File: src/rtl/uart_tx_if.sv
// Byte handshake between a byte source and the UART transmitter.
// The source drives tx_data/tx_valid; the transmitter answers with tx_ready.
interface uart_tx_if;
  logic [7:0] tx_data;
  logic       tx_valid;
  logic       tx_ready;

  modport master (output tx_data, output tx_valid, input tx_ready);
  modport slave  (input tx_data, input tx_valid, output tx_ready);
endinterface

File: src/rtl/uart_tx.sv
// 8N1 UART transmitter with valid/ready byte intake; all outputs registered.
// Optional even-parity bit after the data bits when UART_TX_PARITY_EN is defined.
module uart_tx #(
  parameter int unsigned Fclk      = 100000000,
  parameter int unsigned Fuart     = 9600,
  parameter int unsigned MSB_FIRST = 0
) (
  input  logic      clk,
  input  logic      rst,
  uart_tx_if.slave  bus,
  output logic      Tx,
  output logic      busy
);

  localparam int unsigned DIVIDER = (Fclk / Fuart) - 1;
  localparam int unsigned CNT_W   = 16;

  typedef enum logic [2:0] {IDLE, START, DATA, PARITY, STOP} state_t;

  state_t             state, state_next;
  logic [CNT_W-1:0]   cnt, cnt_next;
  logic [2:0]         bit_cnt, bit_next;
  logic [7:0]         shift, shift_next;
  logic               tx_next, busy_next;
  logic               ready, ready_next;
  logic               tick_c;
`ifdef UART_TX_PARITY_EN
  logic               parity, parity_next;
`endif

  assign bus.tx_ready = ready;

  // Bit presented on the line from the current shift register contents.
  function automatic logic out_bit(input logic [7:0] s);
    return (MSB_FIRST != 0) ? s[7] : s[0];
  endfunction

  function automatic logic [7:0] shifted(input logic [7:0] s);
    return (MSB_FIRST != 0) ? {s[6:0], 1'b0} : {1'b0, s[7:1]};
  endfunction

  always_ff @(posedge clk) begin
    if (rst) begin
      state   <= IDLE;
      cnt     <= '0;
      bit_cnt <= '0;
      shift   <= '0;
      Tx      <= 1'b1;
      busy    <= 1'b0;
      ready   <= 1'b1;
`ifdef UART_TX_PARITY_EN
      parity  <= 1'b0;
`endif
    end else begin
      state   <= state_next;
      cnt     <= cnt_next;
      bit_cnt <= bit_next;
      shift   <= shift_next;
      Tx      <= tx_next;
      busy    <= busy_next;
      ready   <= ready_next;
`ifdef UART_TX_PARITY_EN
      parity  <= parity_next;
`endif
    end
  end

  // Next state and next registered outputs; the line only changes on bit boundaries.
  always_comb begin
    state_next = state;
    cnt_next   = cnt;
    bit_next   = bit_cnt;
    shift_next = shift;
    tx_next    = Tx;
    busy_next  = busy;
    ready_next = ready;
`ifdef UART_TX_PARITY_EN
    parity_next = parity;
`endif
    tick_c = (cnt == CNT_W'(DIVIDER));

    if (state != IDLE) begin
      cnt_next = tick_c ? '0 : cnt + CNT_W'(1);
    end

    case (state)
      IDLE: begin
        if (bus.tx_valid && ready) begin
          state_next = START;
          cnt_next   = '0;
          shift_next = bus.tx_data;
          tx_next    = 1'b0;
          busy_next  = 1'b1;
          ready_next = 1'b0;
`ifdef UART_TX_PARITY_EN
          parity_next = ^bus.tx_data;
`endif
        end
      end
      START: begin
        if (tick_c) begin
          state_next = DATA;
          bit_next   = '0;
          tx_next    = out_bit(shift);
        end
      end
      DATA: begin
        if (tick_c) begin
          shift_next = shifted(shift);
          bit_next   = bit_cnt + 3'd1;
          if (bit_cnt == 3'd7) begin
`ifdef UART_TX_PARITY_EN
            state_next = PARITY;
            tx_next    = parity;
`else
            state_next = STOP;
            tx_next    = 1'b1;
`endif
          end else begin
            tx_next = out_bit(shifted(shift));
          end
        end
      end
`ifdef UART_TX_PARITY_EN
      PARITY: begin
        if (tick_c) begin
          state_next = STOP;
          tx_next    = 1'b1;
        end
      end
`endif
      STOP: begin
        if (tick_c) begin
          state_next = IDLE;
          tx_next    = 1'b1;
          busy_next  = 1'b0;
          ready_next = 1'b1;
        end
      end
      default: begin
        state_next = IDLE;
        tx_next    = 1'b1;
        busy_next  = 1'b0;
        ready_next = 1'b1;
      end
    endcase
  end

endmodule

File: src/flat_wrapper.sv
// flat-port wrapper written by rule: the top's interface ports become plain ports
module uart_tx_flat 
#(
  parameter int unsigned Fclk      = 100000000,
  parameter int unsigned Fuart     = 9600,
  parameter int unsigned MSB_FIRST = 0
)
  (clk, rst, Tx, busy, bus_tx_data, bus_tx_valid, bus_tx_ready);
  uart_tx_if bus_i ();
  input  logic clk;
  input  logic rst;
  output logic Tx;
  output logic busy;
  input wire logic [$bits(bus_i.tx_data)-1:0] bus_tx_data;
  input wire logic [$bits(bus_i.tx_valid)-1:0] bus_tx_valid;
  output wire logic [$bits(bus_i.tx_ready)-1:0] bus_tx_ready;
  assign bus_i.tx_data = bus_tx_data;
  assign bus_i.tx_valid = bus_tx_valid;
  assign bus_tx_ready = bus_i.tx_ready;
  uart_tx #(.Fclk(Fclk), .Fuart(Fuart), .MSB_FIRST(MSB_FIRST)) u_core (.clk(clk), .rst(rst), .bus(bus_i), .Tx(Tx), .busy(busy));
endmodule
File: config.mk
export PLATFORM = asap7
export DESIGN_NAME = uart_tx_flat
export DESIGN_NICKNAME = d
export VERILOG_FILES = /design/src/rtl/uart_tx_if.sv /design/src/rtl/uart_tx.sv /design/src/flat_wrapper.sv
export SDC_FILE = /design/constraint.sdc
export NUM_CORES = 1
export LEC_CHECK = 0
export ABC_CLOCK_PERIOD_IN_PS = 460
export BUFFER_PORTS_ARGS = -buffer_cell BUFx2_ASAP7_75t_R
export CORE_MARGIN = 0.5
export CORE_UTILIZATION = 45
export CORNER = WC
export CTS_CLUSTER_DIAMETER = 8
export DETAILED_ROUTE_END_ITERATION = 8
export PLACE_DENSITY = 0.63
export SETUP_SLACK_MARGIN = 15.0
export SLEW_MARGIN = 15
export SYNTH_ARGS = -nofsm -noshare
export SYNTH_HDL_FRONTEND = slang
export SYNTH_SLANG_ARGS = --single-unit
File: constraint.sdc
# times in ps, capacitances in fF
create_clock -name clk -period 460 [get_ports clk]
set_input_delay 46 -clock clk [delete_from_list [all_inputs] [get_ports clk]]
set_output_delay 46 -clock clk [all_outputs]
set_load 1 [all_outputs]
### Word-level counts from Yosys, hierarchy flattened

Cells that the tools add are included.

| storage, ports and cells | value |
|---|---|
| latch bits | 0 |
| output and inout bits | 3 |
| bits in registers | 33 |
| memory bits (writable) | 0 |
| logic and storage cells | 56 |
| memories kept | 0 |
| ROM bits | 0 |

| cells by class | value |
|---|---|
| mux-type cells | 25 |
| multiply operators | 0 |
| add/sub/neg operators | 2 |
| reductions and logical operators | 11 |
| eq/ne operators | 10 |
| bitwise gates (word level) | 1 |
| magnitude comparators | 0 |
| shift-type cells | 0 |
| div/mod/pow operators | 0 |

Operators with widths:

| cell | count |
|---|---|
| 16-bit 2-to-1 mux | 4 |
| 3-bit 2-to-1 mux | 6 |
| 16-bit by 1-bit adder with 16-bit output (second input constant) | 1 |
| 16-bit by 14-bit == test with 1-bit output (second input constant) | 1 |
| 8-bit 2-to-1 mux | 2 |
| 8-bit one-hot mux with 2 select lines | 1 |
| 3-bit one-hot mux with 4 select lines | 1 |
| 2-bit by 1-bit inequality test with 1-bit output (second input constant) | 5 |
| 3-bit AND reduction | 3 |
| 1-bit 2-to-1 mux | 7 |
| 3-bit == test (second input constant) | 2 |
| 1-bit one-hot mux with 3 select lines | 2 |
| 3-bit one-hot mux with 2 select lines | 1 |
| 5-bit AND reduction | 1 |
| 1-bit one-hot mux with 4 select lines | 1 |
| 4-bit AND reduction | 1 |
| 2-bit nonzero test | 2 |
| 3-bit by 1-bit adder with 3-bit output (second input constant) | 1 |
| 3-bit by 1-bit == test with 1-bit output (second input constant) | 1 |
| 3-bit by 2-bit == test with 1-bit output (second input constant) | 1 |
| 3-bit logical NOT | 1 |
| 3-bit nonzero test | 1 |
| 2-bit OR reduction | 1 |
| 1-bit logical AND | 1 |
| 1-bit inverter | 1 |

### Logic depth before layout (Yosys ltp)

Gate-level depths: netlist of the first run.

| depth | value |
|---|---|
| depth in word-level cells | 5 |
| depth in mapped cells | 9 |
| gate-level depth less buffers | 5 |

### Worst setup path before layout of the first run

Ideal clock, no wire load.

| timing | value |
|---|---|
| path type | register to register |
| start point | reg u_core.cnt[0] |
| end point | reg u_core.shift[2] |
| library setup time | 26.9 ps |
| stages on the path, launching flop included | 8 |
| path slack | -63.1 ps |
| clock period less this slack | 523.1 ps |
| arrival | 496.3 ps |
| cell sequence | DFFHQNx1 -> OR4x1 -> OR5x1 -> OR4x2 -> BUFx6f -> NAND2x1 -> OA211x2 -> BUFx6f |

| on the way | value |
|---|---|
| longest elaborated chain between the ends | 3 |

Ends and longest elaborated chain:

| item | RTL line | text |
|---|---|---|
| start: declaration | uart_tx.sv:21 | `logic [CNT_W-1:0] cnt, cnt_next;` |
| start signal: assignment | uart_tx.sv:56 | `cnt <= cnt_next;` |
| 16-bit by 14-bit == test with 1-bit output | uart_tx.sv:80 | `tick_c = (cnt == CNT_W'(DIVIDER));` |
| 2-bit by 1-bit inequality test with 1-bit output (no line) | - |  |
| 3-bit AND reduction (no line) | - |  |
| end signal: assignment | uart_tx.sv:58 | `shift <= shift_next;` |
| end: declaration | uart_tx.sv:23 | `logic [7:0] shift, shift_next;` |

No other way between the ends.
A chain may end at the register's enable or synchronous reset.

### Worst setup path in the final report of the first run

| timing | value |
|---|---|
| start point | reg u_core.cnt[3] |
| end point | reg u_core.bit_cnt[2] |

| on the way | value |
|---|---|
| longest elaborated chain between the ends | 3 |

Ends and longest elaborated chain:

| item | RTL line | text |
|---|---|---|
| 16-bit by 14-bit == test with 1-bit output * | uart_tx.sv:80 |  |
| 2-bit by 1-bit inequality test with 1-bit output (no line) | - |  |
| 3-bit AND reduction (no line) * | - |  |
| end signal: assignment | uart_tx.sv:57 | `bit_cnt <= bit_next;` |
| end: declaration | uart_tx.sv:22 | `logic [2:0] bit_cnt, bit_next;` |

Every way passes the cells marked *; elsewhere a longest branch is shown, timed or not.

==> results.tsv, run 1 <==
metric	value	unit
status	finished clean	
routabilityCongestion	0.535	
rsz0062_at_grt	yes	
dp_hpwl	392	um
pin_count	14	
io_buffers	13	
start_util	0.469	
syn2layout_area_growth	10.4	%
globalRouteTotalUtil	0.0866	
grt_pass1_vias	1942	
synth_nets	257	
yosys_warnings	1	
comb_power_share	0.442	
synth.distinct_cells	30	
finalMaxSlewViolations	0	
netlist_instances	246	
cts_tree	built	
switching_share	0.343	
die_y	9.08	um
grt_pass1_wl	870	um
drv_cap	0	
period_needed	447	ps
die-area	82.4	um^2
max_freq	2240	MHz
hold_class	input pin to flip-flop	
final-setup-viol-count	0	
cp.required	514	ps
grt_max_degree	14	
irDropWorstVdd	1.76	mV
fin_crit_sh	0.972	
maxSlewHeadroom	0.633	
crit_arrival	501	ps
syn_area	29.4	um^2
fin_nets	280	
clock-sinks	33	
internal_power	150	uW
routedWlPerCell	1.62	um
hold_viol	0	
clk_latency	77	ps
seq_power_share	0.404	
powerDensity	7050	nW/um^2
finish.utilization	0.518	
grt-ovfl-total	0	
end_kind	flip-flop	
drive_gt1_frac	0.387	
place_area	31.3	um^2
clk_pin_slew_worst_paths	49	ps
cts_inserted_buffers	5	
fin_setup_tns	0	ps
clockBufferDepth	2	
leakage	388	nW
postLayoutCellArea	32.4	um^2
root_buffer	BUFx2	
ctsHoldBuffers	0	
worst_pin_slew	117	ps
htreeDepth	2	
skew	7.77	ps
ys_seq_elements	33	
syn_avg_cell_area	0.119	um^2
critical_path_peak_fanout	11	
path_class	flip-flop to flip-flop	
start_kind	flip-flop	
die_w	9.08	um
p_sw	78.4	uW
drc	0	
core-area	62.6	um^2
ys_seq_area_frac	0.328	
drt_iter0_drc	79	
totalWireLength	531	um
fp-row-count	29	
viasPerCell	6.80	
clock_power_share	0.154	
ant_nets	0	
drt_first_pass_iters	4	
vias	2222	
diodes	0	
[final timing paths]
check | startpoint | to | slack [ps] | cells past startpoint
max | u_core.cnt[3]$_SDFF_PP0_ | u_core.bit_cnt[2]$_SDFFE_PP0P_ | 13 | 5
min | rst | u_core.cnt[15]$_SDFF_PP0_ | 22 | 3
max reg2reg | u_core.cnt[3]$_SDFF_PP0_ | u_core.bit_cnt[2]$_SDFFE_PP0P_ | 13 | 5
min reg2reg | u_core.busy$_SDFFE_PP0P_ | u_core.busy$_SDFFE_PP0P_ | 85 | 1
[cells in the mapped netlist (all sizes together)]
master  count  area, um^2
OAI21       6       0.700
OR4         9       0.977
NAND2       6       0.525
XNOR2       2       0.321
AOI21       3       0.350
OA211      12        1.40
AND3       12        1.05
AOI211      2       0.350
AO32        1       0.117
AND5        3       0.350
OR5         5       0.612
INV        39        1.71
OA21        8       0.816
AND4        8       0.816
AND2       17        1.49
DFFHQN     33        9.62
NAND3       1       0.160
OR2         5       0.437
NOR2       10       0.875
AO21       11       0.962
OA31        1       0.219
BUF        24        2.23
AO221      11        1.63
XOR2        2       0.321
OR3        15        1.31
[placed cells by master (no fill, tap or decap), drive strengths merged]
cell type / n
AO32: 1
DFFHQN: 33
OR3: 15
NAND3: 1
AND2: 17
OR5: 5
XNOR2: 2
AND3: 12
OA211: 12
AO21: 11
XOR2: 2
OA31: 1
NAND2: 6
INV: 39
AND4: 8
AOI211: 2
AND5: 3
NOR2: 10
AO221: 11
BUF: 47
OAI21: 6
OA21: 8
OR4: 9
OR2: 5
AOI21: 3
[worst max-delay path, stage by stage, from the launching register on]
cell and delay (ps):
DFFHQNx1 95, OR4x1 63, OR5x1 72, OR4x2 96, OR4x2 80, AOI21x1 18
[power groups by stage]
stage / combinational, mW / clock (mW) / sequential [mW]
5_1_grt: 0.106 / 0.0380 / 0.0928
6_report: 0.101 / 0.0352 / 0.0922
3_3_place_gp: 0.0996 / 0 / 0.0953
4_1_cts: 0.0996 / 0.0355 / 0.0921
3_5_place_dp: 0.0992 / 0 / 0.0953
2_1_floorplan: 0.0966 / 0 / 0.0948
[through the flow]
| stage | hold slack, ps | power [mW] | setup slack, ps | cells |
|---|---|---|---|---|
| global placement | 87.9 | 0.195 | 15.5 | 314 |
| floorplan | 82.6 | 0.191 | -50.8 | 246 |
| CTS | 22.5 | 0.227 | 14.8 | 322 |
| global route | 20.5 | 0.237 | 5.25 | 327 |
| finish | 22.0 | 0.228 | 12.8 | 327 |
| detailed placement | 86.7 | 0.194 | 15.4 | 314 |
[layer usage]
metal,track usage,wire [um],vias to the layer above
M2,0.221,240,1194
M5,0.0281,10,0
M6,0,0,0
M3,0.150,239,116
M1,-,-,899
M4,0.0259,41,13
M7,0,0,-
[flip-flops by register name (all words and copies together), names as in the netlist]
register             count
u_core.state             3
u_core.Tx                1
u_core.bus.tx_ready      1
u_core.cnt              16
u_core.busy              1
u_core.shift             8
u_core.bit_cnt           3
[area by class of cell]
class / count / area [um^2]
clock buffers: 7 / 0.554
multi-input cells: 150 / 15.9
flip-flops and latches: 33 / 9.62
well taps: 58 / 1.69
fillers: 328 / 30.2
inverters: 39 / 1.71
repair buffers: 40 / 2.96
[timing repair]
item	CTS	global route
resized for setup	0	4
endpoints found under the setup margin	4	15
pin swaps	1	2
setup buffers	1	5
gates cloned	0	0
[cells by family after synthesis]
family | synth area share
and+or+nand+nor | 0.293
buffers and inverters | 0.134
DFF | 0.328
xor gates and xnor gates | 0.0219
AOI/OAI and AO/OA | 0.223
No activity file was read; power rests on OpenSTA's default activity.
==> inputs of run 2 (changes only) <==
--- a/config.mk
+++ b/config.mk
@@ -7,9 +7,11 @@
 export LEC_CHECK = 0
 export ABC_CLOCK_PERIOD_IN_PS = 460
 export BUFFER_PORTS_ARGS = -buffer_cell BUFx2_ASAP7_75t_R
+export CAP_MARGIN = 20
 export CORE_MARGIN = 0.5
 export CORE_UTILIZATION = 45
 export CORNER = WC
+export CTS_BUF_LIST = BUFx2_ASAP7_75t_R
 export CTS_CLUSTER_DIAMETER = 8
 export DETAILED_ROUTE_END_ITERATION = 8
 export PLACE_DENSITY = 0.63
==> run 2 against run 1 <==
Sequential share of layout area grew 0.054 points. Power shrank 1.1%. Non-clock buffer count is the same. Sequential cell count is the same. Combinational power is essentially flat. First-iteration DRC count is the same. Setup slack is the same. Routed wire length is the same. Die area is the same. Critical path type unchanged. Largest power group unchanged.
==> results.tsv, run 2 (same netlist as run 1, synthesis figures left out) <==
metric	value	unit
status	finished clean	
hold_viol	0	
switching_share	0.348	
cp.required	514	ps
io_buffers	13	
seq_power_share	0.408	
end_kind	flip-flop	
leakage	387	nW
die_w	9.08	um
whs_path_depth	3	
max_freq	2240	MHz
start_util	0.469	
worst_pin_slew	117	ps
internal_power	147	uW
wl_m3	239	um
nFillCells	331	
pin_count	14	
fin_setup_tns	0	ps
grt_pass1_wl	870	um
crit_arrival	501	ps
period_needed	447	ps
comb_power_share	0.447	
critical_path_peak_fanout	11	
largest_reg_flops	16	
rsz0062_at_grt	yes	
drt_first_pass_iters	4	
ant_nets	0	
drt_iter0_drc	79	
path_class	flip-flop to flip-flop	
grt_max_degree	14	
fp-row-count	29	
top_regs	u_core.cnt (16), u_core.shift (8)	
place_area	31.3	um^2
routabilityCongestion	0.535	
viasPerCell	6.80	
p_sw	78.5	uW
cp_slowest_cell	OR4x2	
drc	0	
final-setup-viol-count	0	
skew	7.77	ps
hold-worst-slack	22.0	ps
min_from	rst	
r2r_end	u_core.bit_cnt[2]$_SDFFE_PP0P_	
globalRouteTotalUtil	0.0866	
r2r_setup_slack	13	ps
die_y	9.08	um
die-area	82.4	um^2
fin_nets	280	
dp.cells	314	
critPathMostFrequentCell	OR4x2	
vias	2222	
totalWireLength	531	um
critPathMaxStageDelay	96	ps
fin_cells	327	
layout_common_cells	BUFx2, INVx1, DFFHQNx1, AND2x2, OR3x1	
finalMaxSlewViolations	0	
clk_latency	77	ps
min_to	u_core.cnt[15]$_SDFF_PP0_	
path_buf_inv	0	
clock-sinks	33	
postLayoutCellArea	32.3	um^2
cts_tree	built	
hold_class	input pin to flip-flop	
maxSlewHeadroom	0.634	
clock_power_share	0.145	
cts_inserted_buffers	5	
grt_pass1_vias	1942	
wirelength_m2	239	um
drv_cap	0	
htreeDepth	2	
syn2layout_area_growth	10.2	%
routedWlPerCell	1.62	um
reg2reg_from	u_core.cnt[3]$_SDFF_PP0_	
fin_crit_sh	0.972	
clk_pin_slew_worst_paths	49	ps
dr_wl_m4	41	um
dp_hpwl	392	um
powerDensity	6980	nW/um^2
core-area	62.6	um^2
ctsHoldBuffers	0	
irDropWorstVdd	1.75	mV
start_kind	flip-flop	
diodes	0	
largest_register	u_core.cnt	
critPathTopFamily	simple AND/OR/NAND/NOR gates	
grt-ovfl-total	0	
clockBufferDepth	2	
r2r_cells	5	
worstPathCellList	OR4x1, OR5x1, OR4x2, OR4x2, AOI21x1	
drive_gt1_frac	0.387	
root_buffer	BUFx2	
layout_commonest_cell	BUFx2	
[run 2: changes by cell type in the layout (fill, tap and decap cells not counted)]
cell    before  now
INVx2        0    1
BUFx4f       1    0
[run 2: routing by layer]
metal / part of all wire / vias up / GRT usage
M1: - / 899 / -
M2: 0.45 / 1193 / 0.221
M3: 0.45 / 117 / 0.150
M4: 0.077 / 13 / 0.0259
M5: 0.019 / 0 / 0.0281
M6: 0 / 0 / 0
M7: 0 / - / 0
[run 2: metrics by stage]
stage	power (mW)	worst slack, ps	utilization
after floorplan	0.191	-50.8	-
after global placement	0.195	15.5	0.501
after detailed placement	0.194	15.4	0.501
after CTS	0.225	14.8	0.510
after global routing	0.234	5.25	0.517
final	0.226	12.8	0.517
[run 2: worst register-to-register path, stage by stage (launching register included)]
cell	delay (ps)
DFFHQNx1	95
OR4x1	63
OR5x1	72
OR4x2	97
OR4x2	81
AOI21x1	18
[run 2: power by group through the flow]
stage | registers [mW] | clock network [mW] | logic (mW)
finish | 0.0922 | 0.0327 | 0.101
global route | 0.0928 | 0.0355 | 0.106
CTS | 0.0921 | 0.0330 | 0.0996
detailed placement | 0.0953 | 0 | 0.0992
global placement | 0.0953 | 0 | 0.0996
floorplan | 0.0948 | 0 | 0.0966
[run 2: final cells by class]
cell class	instances	area (um^2)	share of cell area
multi-input combinational	150	15.9	0.491
clock buffer	6	0.437	0.0135
inverter	39	1.71	0.0528
timing repair buffer	40	2.96	0.0915
sequential	33	9.62	0.298
tap	58	1.69	0.0523
clock inverter	1	0.0583	0.00180
[run 2: worst max-delay path by stage]
| stage | startpoint | to | cells after the start |
|---|---|---|---|
| 2_1_floorplan | u_core.cnt[0]$_SDFF_PP0_ | u_core.shift[2]$_SDFFE_PP0P_ | 7 |
| 3_3_place_gp | u_core.cnt[2]$_SDFF_PP0_ | u_core.cnt[15]$_SDFF_PP0_ | 6 |
| 3_5_place_dp | u_core.cnt[2]$_SDFF_PP0_ | u_core.cnt[15]$_SDFF_PP0_ | 6 |
| 4_1_cts | u_core.cnt[3]$_SDFF_PP0_ | u_core.bit_cnt[2]$_SDFFE_PP0P_ | 5 |
| 5_1_grt | u_core.cnt[3]$_SDFF_PP0_ | u_core.bit_cnt[2]$_SDFFE_PP0P_ | 5 |
| 6_report | u_core.cnt[3]$_SDFF_PP0_ | u_core.bit_cnt[2]$_SDFFE_PP0P_ | 5 |
[run 2: what timing repair did]
action	CTS	global route
hold endpoints to repair	0	0
gates resized for setup	0	4
setup buffers	1	5
endpoints found under the setup margin	4	15
pin swaps	1	2
==> inputs of run 3 (changes only) <==
--- a/config.mk
+++ b/config.mk
@@ -5,7 +5,7 @@
 export SDC_FILE = /design/constraint.sdc
 export NUM_CORES = 1
 export LEC_CHECK = 0
-export ABC_CLOCK_PERIOD_IN_PS = 460
+export ABC_CLOCK_PERIOD_IN_PS = 495
 export BUFFER_PORTS_ARGS = -buffer_cell BUFx2_ASAP7_75t_R
 export CAP_MARGIN = 20
 export CORE_MARGIN = 0.5
@@ -14,7 +14,8 @@
 export CTS_BUF_LIST = BUFx2_ASAP7_75t_R
 export CTS_CLUSTER_DIAMETER = 8
 export DETAILED_ROUTE_END_ITERATION = 8
-export PLACE_DENSITY = 0.63
+export GPL_TIMING_DRIVEN = 0
+export PLACE_DENSITY = 0.61
 export SETUP_SLACK_MARGIN = 15.0
 export SLEW_MARGIN = 15
 export SYNTH_ARGS = -nofsm -noshare
==> constraint.sdc (replaced) <==
# times in ps, capacitances in fF
create_clock -name clk -period 495 [get_ports clk]
set_input_delay 0 -clock clk [delete_from_list [all_inputs] [get_ports clk]]
set_output_delay 0 -clock clk [all_outputs]
set_load 1 [all_outputs]
==> run 3 against run 2 <==
Cell area increased by 4.7%. Via count is 0.14% higher. Sequential cell count stayed put. Worst hold slack lost 12 ps. Maximum frequency fell by 6.0%. Clock skew down 0.77 ps. Core utilization is 2.4 points higher. Non-clock buffer count increased by 10. Register-to-register slack gained 7 ps. Sequential power down 7.7%. Setup slack better by 6.6 ps. Critical path type unchanged. Critical endpoint is now u_core.shift[5]$_SDFFE_PP0P_. Highest routed layer unchanged.
==> results.tsv, run 3 (same netlist as run 1, synthesis figures left out) <==
metric	value	unit
totalWireLength	563	um
clockBufferDepth	2	
top_regs	u_core.cnt (16), u_core.shift (8)	
skew	7.00	ps
postLayoutCellArea	33.9	um^2
ant_nets	0	
core-area	62.6	um^2
clk_pin_slew_worst_paths	53	ps
final-setup-viol-count	0	
critPathMaxStageDelay	90	ps
die_w	9.08	um
routedWlPerCell	1.67	um
min_to	u_core.cnt[13]$_SDFF_PP0_	
reg2reg_from	u_core.cnt[3]$_SDFF_PP0_	
min_from	rst	
clock-sinks	33	
irDropWorstVdd	1.70	mV
drive_gt1_frac	0.411	
period_needed	476	ps
grt_pass1_vias	1987	
vias	2225	
r2r_end	u_core.shift[5]$_SDFFE_PP0P_	
worst_pin_slew	92.4	ps
cts_tree	built	
cp.required	576	ps
r2r_setup_slack	19	ps
r2r_cells	7	
path_class	flip-flop to flip-flop	
largest_register	u_core.cnt	
drv_cap	0	
status	finished clean	
dp.cells	316	
cts_inserted_buffers	5	
grt_max_degree	12	
layout_common_cells	BUFx2, INVx1, DFFHQNx1, AND2x2, OR3x1	
drt_iter0_drc	50	
critPathMostFrequentCell	BUFx6f	
root_buffer	BUFx2	
end_kind	flip-flop	
rsz0062_at_grt	yes	
syn2layout_area_growth	15.4	%
leakage	428	nW
powerDensity	6710	nW/um^2
grt_pass1_wl	900	um
routabilityCongestion	0.539	
nFillCells	370	
drc	0	
path_buf_inv	2	
fin_crit_sh	0.961	
clk_latency	79	ps
finalMaxSlewViolations	0	
whs_path_depth	4	
dpl_worst_slack	-41.9	ps
critical_path_peak_fanout	9	
place_area	32.0	um^2
final.setup.worst_slack	19.4	ps
htreeDepth	2	
cp_slowest_cell	DFFHQNx1	
die-area	82.4	um^2
globalRouteTotalUtil	0.0901	
hold-worst-slack	9.71	ps
die_y	9.08	um
critPathTopFamily	simple AND/OR/NAND/NOR gates	
start_kind	flip-flop	
hold_viol	0	
fp-row-count	29	
hold_class	input pin to flip-flop	
fin_total_pwr	227	uW
viasPerCell	6.58	
fin_cells	338	
pin_count	14	
max_freq	2100	MHz
worstPathCellList	OR4x1, OR5x1, OR4x2, BUFx6f, AO221x1, OA211x2, BUFx6f	
dp_hpwl	393	um
grt-ovfl-total	0	
fin_nets	290	
start_util	0.469	
maxSlewHeadroom	0.711	
largest_reg_flops	16	
layout_commonest_cell	BUFx2	
drt_first_pass_iters	3	
diodes	0	
crit_arrival	557	ps
io_buffers	12	
-- run 3: stage by stage --
stage	setup TNS [ps]	util
6_report	0	0.541
5_1_grt	0	0.541
4_1_cts	0	0.537
3_5_place_dp	-320	0.511
3_3_place_gp	-328	0.511
2_1_floorplan	-87.0	-
-- run 3: what timing repair did --
| item | in CTS | in global routing |
|---|---|---|
| pin swaps | 2 | 1 |
| hold buffers | 4 | 0 |
| endpoints found under the hold margin | 7 | 0 |
| setup buffers | 9 | 1 |
| gates resized for setup | 2 | 2 |
| endpoints found under the setup margin | 16 | 13 |
-- run 3: worst register-to-register path, stage delays in order (launching register included) --
cell	delay (ps)
DFFHQNx1	90
OR4x1	69
OR5x1	78
OR4x2	76
BUFx6f	38
AO221x1	44
OA211x2	56
BUFx6f	27
-- run 3: layout make-up --
class | instances | area (um^2) | area share
buffer | 24 | 2.35 | 0.0693
clock inverter | 3 | 0.219 | 0.00646
inverter | 39 | 1.71 | 0.0504
multi-input combinational | 150 | 16.0 | 0.472
tap | 58 | 1.69 | 0.0499
clock buffer | 5 | 0.365 | 0.0108
sequential | 33 | 9.62 | 0.284
timing repair buffer | 26 | 1.94 | 0.0573
-- run 3: worst max path at each step --
stage                                 startpoint                            to  slack [ps]  cells past startpoint
global route        u_core.state[0]$_SDFFE_PP0P_  u_core.shift[2]$_SDFFE_PP0P_           6                      9
detailed placement      u_core.cnt[0]$_SDFF_PP0_  u_core.shift[4]$_SDFFE_PP0P_         -42                      7
CTS                     u_core.cnt[3]$_SDFF_PP0_  u_core.shift[5]$_SDFFE_PP0P_          11                      7
global placement        u_core.cnt[0]$_SDFF_PP0_  u_core.shift[5]$_SDFFE_PP0P_         -43                      7
finish                  u_core.cnt[3]$_SDFF_PP0_  u_core.shift[5]$_SDFFE_PP0P_          19                      7
floorplan               u_core.cnt[0]$_SDFF_PP0_  u_core.shift[2]$_SDFFE_PP0P_         -16                      7
-- run 3: report_power, final --
group          switching (mW)  internal, mW
clock network          0.0228        0.0101
registers             0.00520        0.0798
logic                  0.0518        0.0571
total                  0.0798         0.147
-- run 3: layer usage --
| metal | global-route usage | wire length (um) | vias to the layer above | part of all wire |
|---|---|---|---|---|
| M4 | 0.0259 | 37 | 19 | 0.066 |
| M5 | 0.0254 | 13 | 0 | 0.023 |
| M2 | 0.227 | 257 | 1196 | 0.46 |
| M6 | 0 | 0 | 0 | 0 |
| M7 | 0 | 0 | - | 0 |
| M3 | 0.162 | 254 | 91 | 0.45 |
| M1 | - | - | 919 | - |
